<file path="src/rtl/btc_miner_regs_multi_pkg.sv">
// ---------------------------------------------------------------------------
// btc_miner_pkg : address map, result entry layout and helpers -- rev 1.0
// ---------------------------------------------------------------------------
`default_nettype none

package btc_miner_pkg;

  localparam logic [7:0] ADDR_CONFIG       = 8'h00;
  localparam logic [7:0] ADDR_VERSION      = 8'h04;
  localparam logic [7:0] ADDR_PREV_HASH0   = 8'h08;
  localparam logic [7:0] ADDR_PREV_HASH7   = 8'h24;
  localparam logic [7:0] ADDR_MERKLE0      = 8'h28;
  localparam logic [7:0] ADDR_MERKLE7      = 8'h44;
  localparam logic [7:0] ADDR_TIME         = 8'h48;
  localparam logic [7:0] ADDR_BITS         = 8'h4C;
  localparam logic [7:0] ADDR_NONCE_BASE   = 8'h50;
  localparam logic [7:0] ADDR_STATUS       = 8'h54;
  localparam logic [7:0] ADDR_RESULT_NONCE = 8'h58;
  localparam logic [7:0] ADDR_RESULT_INFO  = 8'h5C;
  localparam logic [7:0] ADDR_PARAMS       = 8'h60;

  localparam int NONCE_W         = 32;
  localparam int CORE_ID_FIELD_W = 3;
  localparam int ENTRY_W         = CORE_ID_FIELD_W + 1 + NONCE_W;

  function automatic int CORE_ID_W(input int n);
    int w;
    w = 0;
    for (int k = 0; k < 31; k++) begin
      if ((1 << k) < n) w = k + 1;
    end
    return w;
  endfunction

  function automatic logic [31:0] byte_merge(input logic [31:0] old_val,
                                             input logic [31:0] data,
                                             input logic [3:0]  sel);
    logic [31:0] res;
    res = old_val;
    for (int b = 0; b < 4; b++) begin
      if (sel[b]) res[8*b +: 8] = data[8*b +: 8];
    end
    return res;
  endfunction

endpackage

`default_nettype wire

</file>
<file path="src/rtl/btc_miner_regs_multi_if.sv">
// ---------------------------------------------------------------------------
// btc_miner_regs_multi_if : classic Wishbone slave bus bundle -- rev 1.0
// ---------------------------------------------------------------------------
`default_nettype none

interface btc_miner_regs_multi_if;
  logic [7:0]  wbAddr;
  logic [3:0]  wbSel;
  logic        wbWe;
  logic [31:0] wbWData;
  logic        wbCycle;
  logic        wbStrobe;
  logic [2:0]  wbCti;
  logic [1:0]  wbBte;
  logic [31:0] wbRData;
  logic        wbAck;
  logic        wbErr;
  logic        wbRty;

  modport master (
    output wbAddr, wbSel, wbWe, wbWData, wbCycle, wbStrobe, wbCti, wbBte,
    input  wbRData, wbAck, wbErr, wbRty
  );

  modport slave (
    input  wbAddr, wbSel, wbWe, wbWData, wbCycle, wbStrobe, wbCti, wbBte,
    output wbRData, wbAck, wbErr, wbRty
  );
endinterface

`default_nettype wire

</file>
<file path="src/rtl/btc_miner_regs_multi_fifo.sv">
// ---------------------------------------------------------------------------
// btc_result_fifo : synchronous result FIFO, head visible combinationally -- rev 1.0
// ---------------------------------------------------------------------------
`default_nettype none

module btc_result_fifo #(
  parameter int WIDTH = 36,
  parameter int DEPTH = 8
) (
  input  logic                   clk,
  input  logic                   rst_n,
  input  logic                   push,
  input  logic [WIDTH-1:0]       push_data,
  input  logic                   pop,
  output logic [WIDTH-1:0]       head,
  output logic                   full,
  output logic                   empty,
  output logic [$clog2(DEPTH):0] count
);

  localparam int PTR_W = $clog2(DEPTH);
  localparam int CNT_W = PTR_W + 1;

  logic [WIDTH-1:0] r_mem [DEPTH];
  logic [PTR_W-1:0] r_wr_ptr;
  logic [PTR_W-1:0] r_rd_ptr;
  logic [CNT_W-1:0] r_count;
  logic             w_do_push;
  logic             w_do_pop;

  assign full  = (r_count == CNT_W'(DEPTH));
  assign empty = (r_count == '0);
  assign count = r_count;
  assign head  = r_mem[r_rd_ptr];

  // A pop frees the slot the same cycle, so a full FIFO still accepts a push alongside it.
  assign w_do_pop  = pop & ~empty;
  assign w_do_push = push & (~full | w_do_pop);

  always_ff @(posedge clk) begin
    if (w_do_push) r_mem[r_wr_ptr] <= push_data;
  end

  always_ff @(posedge clk) begin
    if (!rst_n) begin
      r_wr_ptr <= '0;
      r_rd_ptr <= '0;
      r_count  <= '0;
    end else begin
      if (w_do_push) r_wr_ptr <= r_wr_ptr + PTR_W'(1);
      if (w_do_pop)  r_rd_ptr <= r_rd_ptr + PTR_W'(1);
      case ({w_do_push, w_do_pop})
        2'b10:   r_count <= r_count + CNT_W'(1);
        2'b01:   r_count <= r_count - CNT_W'(1);
        default: r_count <= r_count;
      endcase
    end
  end

endmodule

`default_nettype wire

</file>
<file path="src/rtl/btc_miner_regs_multi.sv">
// ---------------------------------------------------------------------------
// btc_miner_regs_multi : Wishbone header/result registers for N miner cores;
// optional irq output with BTC_MINER_REGS_IRQ_EN -- rev 1.0
// ---------------------------------------------------------------------------
`default_nettype none

module btc_miner_regs_multi
  import btc_miner_pkg::*;
#(
  parameter int NUM_CORES  = 4,
  parameter int FIFO_DEPTH = 8
) (
  input  logic                      clk,
  input  logic                      wbRstN,
  btc_miner_regs_multi_if.slave     wb,
  output logic [31:0]               version,
  output logic [255:0]              prev_hash,
  output logic [255:0]              merkle_root,
  output logic [31:0]               btime,
  output logic [31:0]               bits,
  output logic [NUM_CORES*32-1:0]   nonce_start,
  output logic                      start,
  output logic                      config_enable,
  output logic                      config_oneshot,
`ifdef BTC_MINER_REGS_IRQ_EN
  output logic                      irq,
`endif
  input  logic [NUM_CORES-1:0]      done_a,
  input  logic [NUM_CORES-1:0]      nonce_found_a,
  input  logic [NUM_CORES*32-1:0]   nonce_a
);

  localparam int LOG2_CORES = CORE_ID_W(NUM_CORES);
  localparam int CNT_W      = $clog2(FIFO_DEPTH) + 1;

  // Bus-side registers
  logic              r_ack;
  logic [31:0]       r_rdata;
  logic [31:0]       r_version;
  logic [7:0][31:0]  r_prev_hash;
  logic [7:0][31:0]  r_merkle;
  logic [31:0]       r_time;
  logic [31:0]       r_bits;
  logic [31:0]       r_nonce_base;
  logic              r_start;
  logic              r_enable;
  logic              r_oneshot;
  logic              w_irq_en;

  // Result path
  logic [NUM_CORES-1:0]             r_sync1, r_sync2, r_sync3;
  logic [2:0]                       r_arm;
  logic [NUM_CORES-1:0]             w_event;
  logic [NUM_CORES-1:0]             r_pending;
  logic [NUM_CORES-1:0]             r_done;
  logic [NUM_CORES-1:0]             r_slot_found;
  logic [NUM_CORES-1:0][31:0]       r_slot_nonce;
  logic                             r_ovf;

  logic                             w_any;
  logic [CORE_ID_FIELD_W-1:0]       w_sel;
  logic [NUM_CORES-1:0]             w_sel_oh;
  logic                             w_push_found;
  logic [31:0]                      w_push_nonce;
  logic                             w_fifo_push;
  logic                             w_drop;
  logic [ENTRY_W-1:0]               w_head;
  logic                             w_full, w_empty;
  logic [CNT_W-1:0]                 w_count;

  logic        w_access, w_wr, w_rd, w_pop;
  logic        w_start_wr, w_ovf_clr;
  logic        w_in_ph, w_in_mk;
  logic [2:0]  w_ph_idx, w_mk_idx;
  logic [31:0] w_rdata;
  logic [31:0] w_config_rd;
  logic        w_unused_bits;

  assign w_unused_bits = ^{wb.wbCti, wb.wbBte};

  assign w_access   = wb.wbCycle & wb.wbStrobe & ~r_ack;
  assign w_wr       = w_access & wb.wbWe;
  assign w_rd       = w_access & ~wb.wbWe;
  assign w_pop      = w_rd & (wb.wbAddr == ADDR_RESULT_NONCE) & ~w_empty;
  assign w_start_wr = w_wr & (wb.wbAddr == ADDR_STATUS);
  assign w_ovf_clr  = w_start_wr & wb.wbSel[3] & wb.wbWData[31];

  assign w_in_ph  = (wb.wbAddr[1:0] == 2'b00) && (wb.wbAddr >= ADDR_PREV_HASH0) &&
                    (wb.wbAddr <= ADDR_PREV_HASH7);
  assign w_in_mk  = (wb.wbAddr[1:0] == 2'b00) && (wb.wbAddr >= ADDR_MERKLE0) &&
                    (wb.wbAddr <= ADDR_MERKLE7);
  assign w_ph_idx = 3'((wb.wbAddr - ADDR_PREV_HASH0) >> 2);
  assign w_mk_idx = 3'((wb.wbAddr - ADDR_MERKLE0) >> 2);

`ifdef BTC_MINER_REGS_IRQ_EN
  logic r_irq_en;
  logic r_irq;
  assign w_irq_en = r_irq_en;
  assign irq      = r_irq;

  always_ff @(posedge clk) begin
    if (!wbRstN) begin
      r_irq_en <= 1'b0;
      r_irq    <= 1'b0;
    end else begin
      if (w_wr && wb.wbAddr == ADDR_CONFIG && wb.wbSel[0]) r_irq_en <= wb.wbWData[3];
      r_irq <= r_irq_en & ((w_count != '0) | r_ovf);
    end
  end
`else
  assign w_irq_en = 1'b0;
`endif

  assign w_config_rd = {28'b0, w_irq_en, r_oneshot, 1'b0, r_enable};

  always_comb begin
    w_rdata = '0;
    if (w_in_ph) begin
      w_rdata = r_prev_hash[w_ph_idx];
    end else if (w_in_mk) begin
      w_rdata = r_merkle[w_mk_idx];
    end else begin
      case (wb.wbAddr)
        ADDR_CONFIG:       w_rdata = w_config_rd;
        ADDR_VERSION:      w_rdata = r_version;
        ADDR_TIME:         w_rdata = r_time;
        ADDR_BITS:         w_rdata = r_bits;
        ADDR_NONCE_BASE:   w_rdata = r_nonce_base;
        ADDR_STATUS:       w_rdata = {r_ovf, 10'b0, 5'(w_count), 8'b0, 8'(r_done)};
        ADDR_RESULT_NONCE: w_rdata = w_empty ? 32'h0 : w_head[31:0];
        ADDR_RESULT_INFO:  w_rdata = w_empty ? 32'h0 :
                                     {23'b0, w_head[32], 5'b0, w_head[ENTRY_W-1 -: CORE_ID_FIELD_W]};
        ADDR_PARAMS:       w_rdata = {16'b0, 8'(FIFO_DEPTH), 8'(NUM_CORES)};
        default:           w_rdata = '0;
      endcase
    end
  end

  always_ff @(posedge clk) begin
    if (!wbRstN) begin
      r_ack        <= 1'b0;
      r_rdata      <= '0;
      r_version    <= '0;
      r_prev_hash  <= '0;
      r_merkle     <= '0;
      r_time       <= '0;
      r_bits       <= '0;
      r_nonce_base <= '0;
      r_start      <= 1'b0;
      r_enable     <= 1'b0;
      r_oneshot    <= 1'b0;
    end else begin
      r_ack <= w_access;
      if (w_rd) r_rdata <= w_rdata;
      if (w_wr) begin
        if (w_in_ph) begin
          r_prev_hash[w_ph_idx] <= byte_merge(r_prev_hash[w_ph_idx], wb.wbWData, wb.wbSel);
        end else if (w_in_mk) begin
          r_merkle[w_mk_idx] <= byte_merge(r_merkle[w_mk_idx], wb.wbWData, wb.wbSel);
        end else begin
          case (wb.wbAddr)
            ADDR_CONFIG: begin
              if (wb.wbSel[0]) begin
                r_enable  <= wb.wbWData[0];
                r_oneshot <= wb.wbWData[2];
              end
            end
            ADDR_VERSION:    r_version    <= byte_merge(r_version, wb.wbWData, wb.wbSel);
            ADDR_TIME:       r_time       <= byte_merge(r_time, wb.wbWData, wb.wbSel);
            ADDR_BITS:       r_bits       <= byte_merge(r_bits, wb.wbWData, wb.wbSel);
            ADDR_NONCE_BASE: r_nonce_base <= byte_merge(r_nonce_base, wb.wbWData, wb.wbSel);
            ADDR_STATUS:     r_start      <= ~r_start;
            default:         ;
          endcase
        end
      end
    end
  end

  // Start nonces are registered so every output reads 0 while in reset.
  for (genvar g = 0; g < NUM_CORES; g++) begin : g_nonce
    localparam logic [63:0] OFFSET = 64'(g) << (32 - LOG2_CORES);
    logic [31:0] r_ns;
    always_ff @(posedge clk) begin
      if (!wbRstN) r_ns <= '0;
      else         r_ns <= r_nonce_base + OFFSET[31:0];
    end
    assign nonce_start[32*g +: 32] = r_ns;
  end

  // r_arm masks the chain fill after reset so a level held on done_a is not seen as a toggle.
  always_ff @(posedge clk) begin
    if (!wbRstN) begin
      r_sync1 <= '0;
      r_sync2 <= '0;
      r_sync3 <= '0;
      r_arm   <= '0;
    end else begin
      r_sync1 <= done_a;
      r_sync2 <= r_sync1;
      r_sync3 <= r_sync2;
      r_arm   <= {r_arm[1:0], 1'b1};
    end
  end

  assign w_event = (r_sync2 ^ r_sync3) & {NUM_CORES{r_arm[2]}};

  always_comb begin
    w_any        = 1'b0;
    w_sel        = '0;
    w_sel_oh     = '0;
    w_push_found = 1'b0;
    w_push_nonce = '0;
    for (int i = NUM_CORES - 1; i >= 0; i--) begin
      if (r_pending[i]) begin
        w_any        = 1'b1;
        w_sel        = CORE_ID_FIELD_W'(i);
        w_sel_oh     = '0;
        w_sel_oh[i]  = 1'b1;
        w_push_found = r_slot_found[i];
        w_push_nonce = r_slot_nonce[i];
      end
    end
  end

  assign w_fifo_push = w_any & (~w_full | w_pop);
  assign w_drop      = w_any & w_full & ~w_pop;

  always_ff @(posedge clk) begin
    if (!wbRstN) begin
      r_pending    <= '0;
      r_done       <= '0;
      r_slot_found <= '0;
      r_slot_nonce <= '0;
      r_ovf        <= 1'b0;
    end else begin
      if (w_start_wr) r_done <= '0;
      if (w_ovf_clr)  r_ovf  <= 1'b0;
      if (w_drop)     r_ovf  <= 1'b1;
      for (int i = 0; i < NUM_CORES; i++) begin
        if (w_event[i]) begin
          r_slot_nonce[i] <= nonce_a[32*i +: 32];
          r_slot_found[i] <= nonce_found_a[i];
          r_pending[i]    <= 1'b1;
          r_done[i]       <= 1'b1;
        end else if (w_sel_oh[i]) begin
          r_pending[i] <= 1'b0;
        end
      end
    end
  end

  btc_result_fifo #(
    .WIDTH (ENTRY_W),
    .DEPTH (FIFO_DEPTH)
  ) u_fifo (
    .clk       (clk),
    .rst_n     (wbRstN),
    .push      (w_fifo_push),
    .push_data ({w_sel, w_push_found, w_push_nonce}),
    .pop       (w_pop),
    .head      (w_head),
    .full      (w_full),
    .empty     (w_empty),
    .count     (w_count)
  );

  assign wb.wbAck   = r_ack;
  assign wb.wbRData = r_rdata;
  assign wb.wbErr   = 1'b0;
  assign wb.wbRty   = 1'b0;

  assign version        = r_version;
  assign prev_hash      = r_prev_hash;
  assign merkle_root    = r_merkle;
  assign btime          = r_time;
  assign bits           = r_bits;
  assign start          = r_start;
  assign config_enable  = r_enable;
  assign config_oneshot = r_oneshot;

endmodule

`default_nettype wire

</file>
<file path="src/flat_wrapper.sv">
// flat-port wrapper written by rule: the top's interface ports become plain ports
module btc_miner_regs_multi_flat import btc_miner_pkg::*;
#(
  parameter int NUM_CORES  = 4,
  parameter int FIFO_DEPTH = 8
)
  (clk, wbRstN, version, prev_hash, merkle_root, btime, bits, nonce_start, start, config_enable, config_oneshot, done_a, nonce_found_a, nonce_a, wb_wbAddr, wb_wbSel, wb_wbWe, wb_wbWData, wb_wbCycle, wb_wbStrobe, wb_wbCti, wb_wbBte, wb_wbRData, wb_wbAck, wb_wbErr, wb_wbRty);
  btc_miner_regs_multi_if wb_i ();
  input  logic clk;
  input  logic wbRstN;
  output logic [31:0] version;
  output logic [255:0] prev_hash;
  output logic [255:0] merkle_root;
  output logic [31:0] btime;
  output logic [31:0] bits;
  output logic [NUM_CORES*32-1:0] nonce_start;
  output logic start;
  output logic config_enable;
  output logic config_oneshot;
  input  logic [NUM_CORES-1:0] done_a;
  input  logic [NUM_CORES-1:0] nonce_found_a;
  input  logic [NUM_CORES*32-1:0] nonce_a;
  input wire logic [$bits(wb_i.wbAddr)-1:0] wb_wbAddr;
  input wire logic [$bits(wb_i.wbSel)-1:0] wb_wbSel;
  input wire logic [$bits(wb_i.wbWe)-1:0] wb_wbWe;
  input wire logic [$bits(wb_i.wbWData)-1:0] wb_wbWData;
  input wire logic [$bits(wb_i.wbCycle)-1:0] wb_wbCycle;
  input wire logic [$bits(wb_i.wbStrobe)-1:0] wb_wbStrobe;
  input wire logic [$bits(wb_i.wbCti)-1:0] wb_wbCti;
  input wire logic [$bits(wb_i.wbBte)-1:0] wb_wbBte;
  output wire logic [$bits(wb_i.wbRData)-1:0] wb_wbRData;
  output wire logic [$bits(wb_i.wbAck)-1:0] wb_wbAck;
  output wire logic [$bits(wb_i.wbErr)-1:0] wb_wbErr;
  output wire logic [$bits(wb_i.wbRty)-1:0] wb_wbRty;
  assign wb_i.wbAddr = wb_wbAddr;
  assign wb_i.wbSel = wb_wbSel;
  assign wb_i.wbWe = wb_wbWe;
  assign wb_i.wbWData = wb_wbWData;
  assign wb_i.wbCycle = wb_wbCycle;
  assign wb_i.wbStrobe = wb_wbStrobe;
  assign wb_i.wbCti = wb_wbCti;
  assign wb_i.wbBte = wb_wbBte;
  assign wb_wbRData = wb_i.wbRData;
  assign wb_wbAck = wb_i.wbAck;
  assign wb_wbErr = wb_i.wbErr;
  assign wb_wbRty = wb_i.wbRty;
  btc_miner_regs_multi #(.NUM_CORES(NUM_CORES), .FIFO_DEPTH(FIFO_DEPTH)) u_core (.clk(clk), .wbRstN(wbRstN), .wb(wb_i), .version(version), .prev_hash(prev_hash), .merkle_root(merkle_root), .btime(btime), .bits(bits), .nonce_start(nonce_start), .start(start), .config_enable(config_enable), .config_oneshot(config_oneshot), .done_a(done_a), .nonce_found_a(nonce_found_a), .nonce_a(nonce_a));
endmodule
</file>
<file path="config.mk">
export PLATFORM = asap7
export DESIGN_NAME = btc_miner_regs_multi_flat
export DESIGN_NICKNAME = d
export VERILOG_FILES = /design/src/rtl/btc_miner_regs_multi_pkg.sv /design/src/rtl/btc_miner_regs_multi_if.sv /design/src/rtl/btc_miner_regs_multi_fifo.sv /design/src/rtl/btc_miner_regs_multi.sv /design/src/flat_wrapper.sv
export SDC_FILE = /design/constraint.sdc
export NUM_CORES = 2
export LEC_CHECK = 0
export BUFFER_PORTS_ARGS = -buffer_cell BUFx2_ASAP7_75t_R
export CORE_MARGIN = 1.5
export CORE_UTILIZATION = 35
export CORNER = BC
export DETAILED_ROUTE_END_ITERATION = 10
export PLACE_DENSITY = 0.53
export SYNTH_ARGS = -nofsm -noshare
export SYNTH_HDL_FRONTEND = slang
export SYNTH_SLANG_ARGS = --single-unit
export TNS_END_PERCENT = 5
</file>
<file path="constraint.sdc">
# times in ps, capacitances in fF
create_clock -name clk -period 290 [get_ports clk]
set_input_delay 14.5 -clock clk [delete_from_list [all_inputs] [get_ports clk]]
set_output_delay 14.5 -clock clk [all_outputs]
set_load 1 [all_outputs]
</file>
==> impl_metrics.ini <==
[power_and_ir_drop]
leakage_nw = 689
p_per_area_nw_per_um2 = 14200
ir_drop_v = 0.00863

[placement]
hpwl_um = 23400
place_ws_ps = 14.2
globalplace.congestion = 0.613
dpl-instance-area_um2 = 878
io_buffer_count = 956

[die]
start_util = 0.351
core_um2 = 2340
die_w_um = 51.5
die_area_um2 = 2650
boundaryPins = 964
num_rows = 179
die_h_um = 51.5

[drt]
finalWirelength_um = 33200
vias_per_cell = 8.34
route.m3.wl_um = 16200
ant_nets = 0
wire_per_inst_um = 3.88
drt_iter0_markers = 1635
drt_first_pass_iters = 6
vias = 71400
drc = 0
dr_wl_m4_um = 3930
wirelength_m2_um = 11400

[timing]
slew_headroom = 0.129
setup_ws_ps = 6.04
max_freq_mhz = 3520
report.final.slew_viol_count = 0
rsz0062_at_grt = false
fin_crit_sh = 0.979
layout_min_cycle_time_ps = 284
fin_skew_ps = 11.3
setup_tns_ps = 0
hold_violations = 0
setup_violations = 0
tightest_slew_ps = 279

[setup_path]
cp_cell_sequence = AND3x1 > BUFx2 > NAND2x1 > OA21x2 > OR3x1 > NOR2x2 > BUFx6f > AOI21x1
path_buf_inv = 2
crit_type = flip-flop to flip-flop
cpPeakStageDelay_ps = 39
crit_path_start_kind = flip-flop
crit_path_end_kind = flip-flop
critical_path_arrival_ps = 347
cp_max_fo = 12
r2r_setup_slack_ps = 6
critPathTopFamily = simple AND/OR/NAND/NOR gates
cp.required_ps = 353
cp_slowest_cell = DFFHQNx1

[clock_tree]
clk_path_buf_depth = 3
clk-insertion-delay-late_ps = 84
tritoncts = done
htreeDepth = 3
clock-sinks = 1161
clockRootBuffer = BUFx16f
cts_inserted_buffers = 67
clk_transition_reported_paths_ps = 15

[global_route]
grt_pass1_wl_um = 44600
grt_max_degree = 148
globalRouteTotalUtil = 0.143
grt_overflow = 0
grt_pass1_vias = 60400

[yosys]
postSynthAreaPerCell_um2 = 0.127
synth_area_um2 = 822
ys_seq_elements = 1161
synthArstFlopShare = 0
synth.distinct_cells = 46
synth-main-ff-cell = DFFHQNx1
syn_inst = 6478
yosysSeqAreaShare = 0.412
yosys_warnings = 1

[final_layout]
fin_area_um2 = 990
n_antenna_cell = 0
nNetsFinal = 8255
area_growth_pct = 20.4
drive_above_1_share = 0.521

[worst_hold_path]
hp-class = primary input to flip-flop

[run]
maxCapViolations = 0

[status]
status = finished, final reports clean
[per-stage QoR]
step	cells	hold slack, ps	total power [mW]	utilization
4_1_cts	8562	0.0719	14.0	0.423
3_3_place_gp	7423	29.9	7.89	0.375
2_1_floorplan	6479	5.30	7.59	-
3_5_place_dp	7423	29.5	7.89	0.375
5_1_grt	8562	9.04	14.3	0.423
6_report	8562	17.9	14.0	0.423
[worst paths after layout]
path                                          end                          from  cells past startpoint
max          u_core.u_fifo.r_mem[1][30]$_DFFE_PP_    u_core.wb.wbAck$_SDFF_PN0_                      8
min          u_core.r_nonce_base[24]$_SDFFE_PN0P_                wb_wbWData[24]                      6
max reg2reg  u_core.u_fifo.r_mem[1][30]$_DFFE_PP_    u_core.wb.wbAck$_SDFF_PN0_                      8
min reg2reg          u_core.r_sync2[3]$_SDFF_PN0_  u_core.r_sync1[3]$_SDFF_PN0_                      1
[sequential cells by signal, indices dropped and copies added, names as in the netlist, 32 cells and up, named ones only]
signal               count
u_core.bits             32
u_core.btime            32
u_core.g_nonce.r_ns     36
u_core.merkle_root     256
u_core.prev_hash       256
u_core.r_nonce_base     32
u_core.r_slot_nonce    128
u_core.u_fifo.r_mem    280
u_core.version          32
u_core.wb.wbRData       32
[cells in the mapped netlist (3+ instances only)]
cell | count | share of area
AOI21x1 | 218 | 0.031
OR3x1 | 82 | 0.0087
XNOR2x2 | 10 | 0.0020
NOR2x1 | 102 | 0.011
AND5x1 | 3 | 0.00043
OA211x2 | 1124 | 0.16
AND3x1 | 23 | 0.0024
OAI21x1 | 58 | 0.0082
DFFHQNx1 | 1161 | 0.41
BUFx6f | 11 | 0.0020
OA222x2 | 77 | 0.016
AO32x1 | 5 | 0.00071
BUFx2 | 589 | 0.052
BUFx12f | 6 | 0.0019
AOI211x1 | 3 | 0.00064
BUFx3 | 59 | 0.0063
NOR3x1 | 5 | 0.00098
OAI22x1 | 29 | 0.0051
OR2x2 | 127 | 0.014
OR4x1 | 41 | 0.0051
OA31x2 | 6 | 0.0016
BUFx4f | 21 | 0.0030
AOI221x1 | 10 | 0.0025
AOI22x1 | 4 | 0.00071
AO221x1 | 3 | 0.00053
OA21x2 | 234 | 0.029
NAND2x1 | 1102 | 0.12
OR5x1 | 14 | 0.0020
AND2x2 | 241 | 0.026
AO21x1 | 183 | 0.019
INVx1 | 854 | 0.045
AND4x1 | 6 | 0.00075
OA22x2 | 51 | 0.0090
[kinds of logic (layout without fill, tap and decap cells)]
| family | count (synthesis) | in the layout | share of synthesized area |
|---|---|---|---|
| compound gates | 2010 | 2010 | 0.285 |
| xor+xnor | 11 | 11 | 0.00215 |
| fa+ha+maj | 1 | 1 | 0.000248 |
| buf+inv | 1541 | 3176 | 0.111 |
| flops | 1161 | 1161 | 0.412 |
| other cells | 1 | 2 | 0.0000532 |
| simple gates | 1753 | 1753 | 0.189 |
[final cells by class]
class	instances	area, µm²
fillers	11400	1350
multi-input cells	3775	393
flip-flops and latches	1161	339
repair buffers	2202	170
inverters	855	37.5
clock buffers	106	35.3
well taps	448	13.1
clock inverters	13	2.22
tie cells	2	0.0875
[worst min-delay path: stages]
cell and delay [ps]:
BUFx2 10, BUFx2 12, BUFx2 12, BUFx2 19
BUFx2 20, OA211x2 22
[layout by cell type (no fill, tap or decap), drive strengths merged, types with 77 or more instances in the layout]
master and count:
BUF 2308, DFFHQN 1161, OA211 1124, NAND2 1102, INV 865, AND2 242
OA21 234, AOI21 218, AO21 183, OR2 127, NOR2 104, OR3 83
OA222 77
[per-layer routing]
layer | GRT usage | part of all wire | vias up
M7 | 0 | 0 | -
M6 | 0 | 0.000090 | 0
M5 | 0.0433 | 0.049 | 8
M4 | 0.0538 | 0.12 | 963
M3 | 0.299 | 0.49 | 5642
M2 | 0.299 | 0.34 | 40000
M1 | - | - | 24900
[what timing repair did]
item,4_1_cts,5_1_grt
hold endpoints to repair,696,0
hold buffers,1020,0
gates resized for setup,0,0
setup buffers,0,0
[where the power goes]
| part | switching [mW] | leakage, nW | internal, mW | total [mW] |
|---|---|---|---|---|
| sequential | 0.101 | 185 | 6.30 | 6.40 |
| combinational | 0.787 | 467 | 0.806 | 1.59 |
| clock | 2.41 | 37.3 | 3.63 | 6.04 |
| total | 3.30 | 689 | 10.7 | 14.0 |
Power figures use the tool's default switching activity.
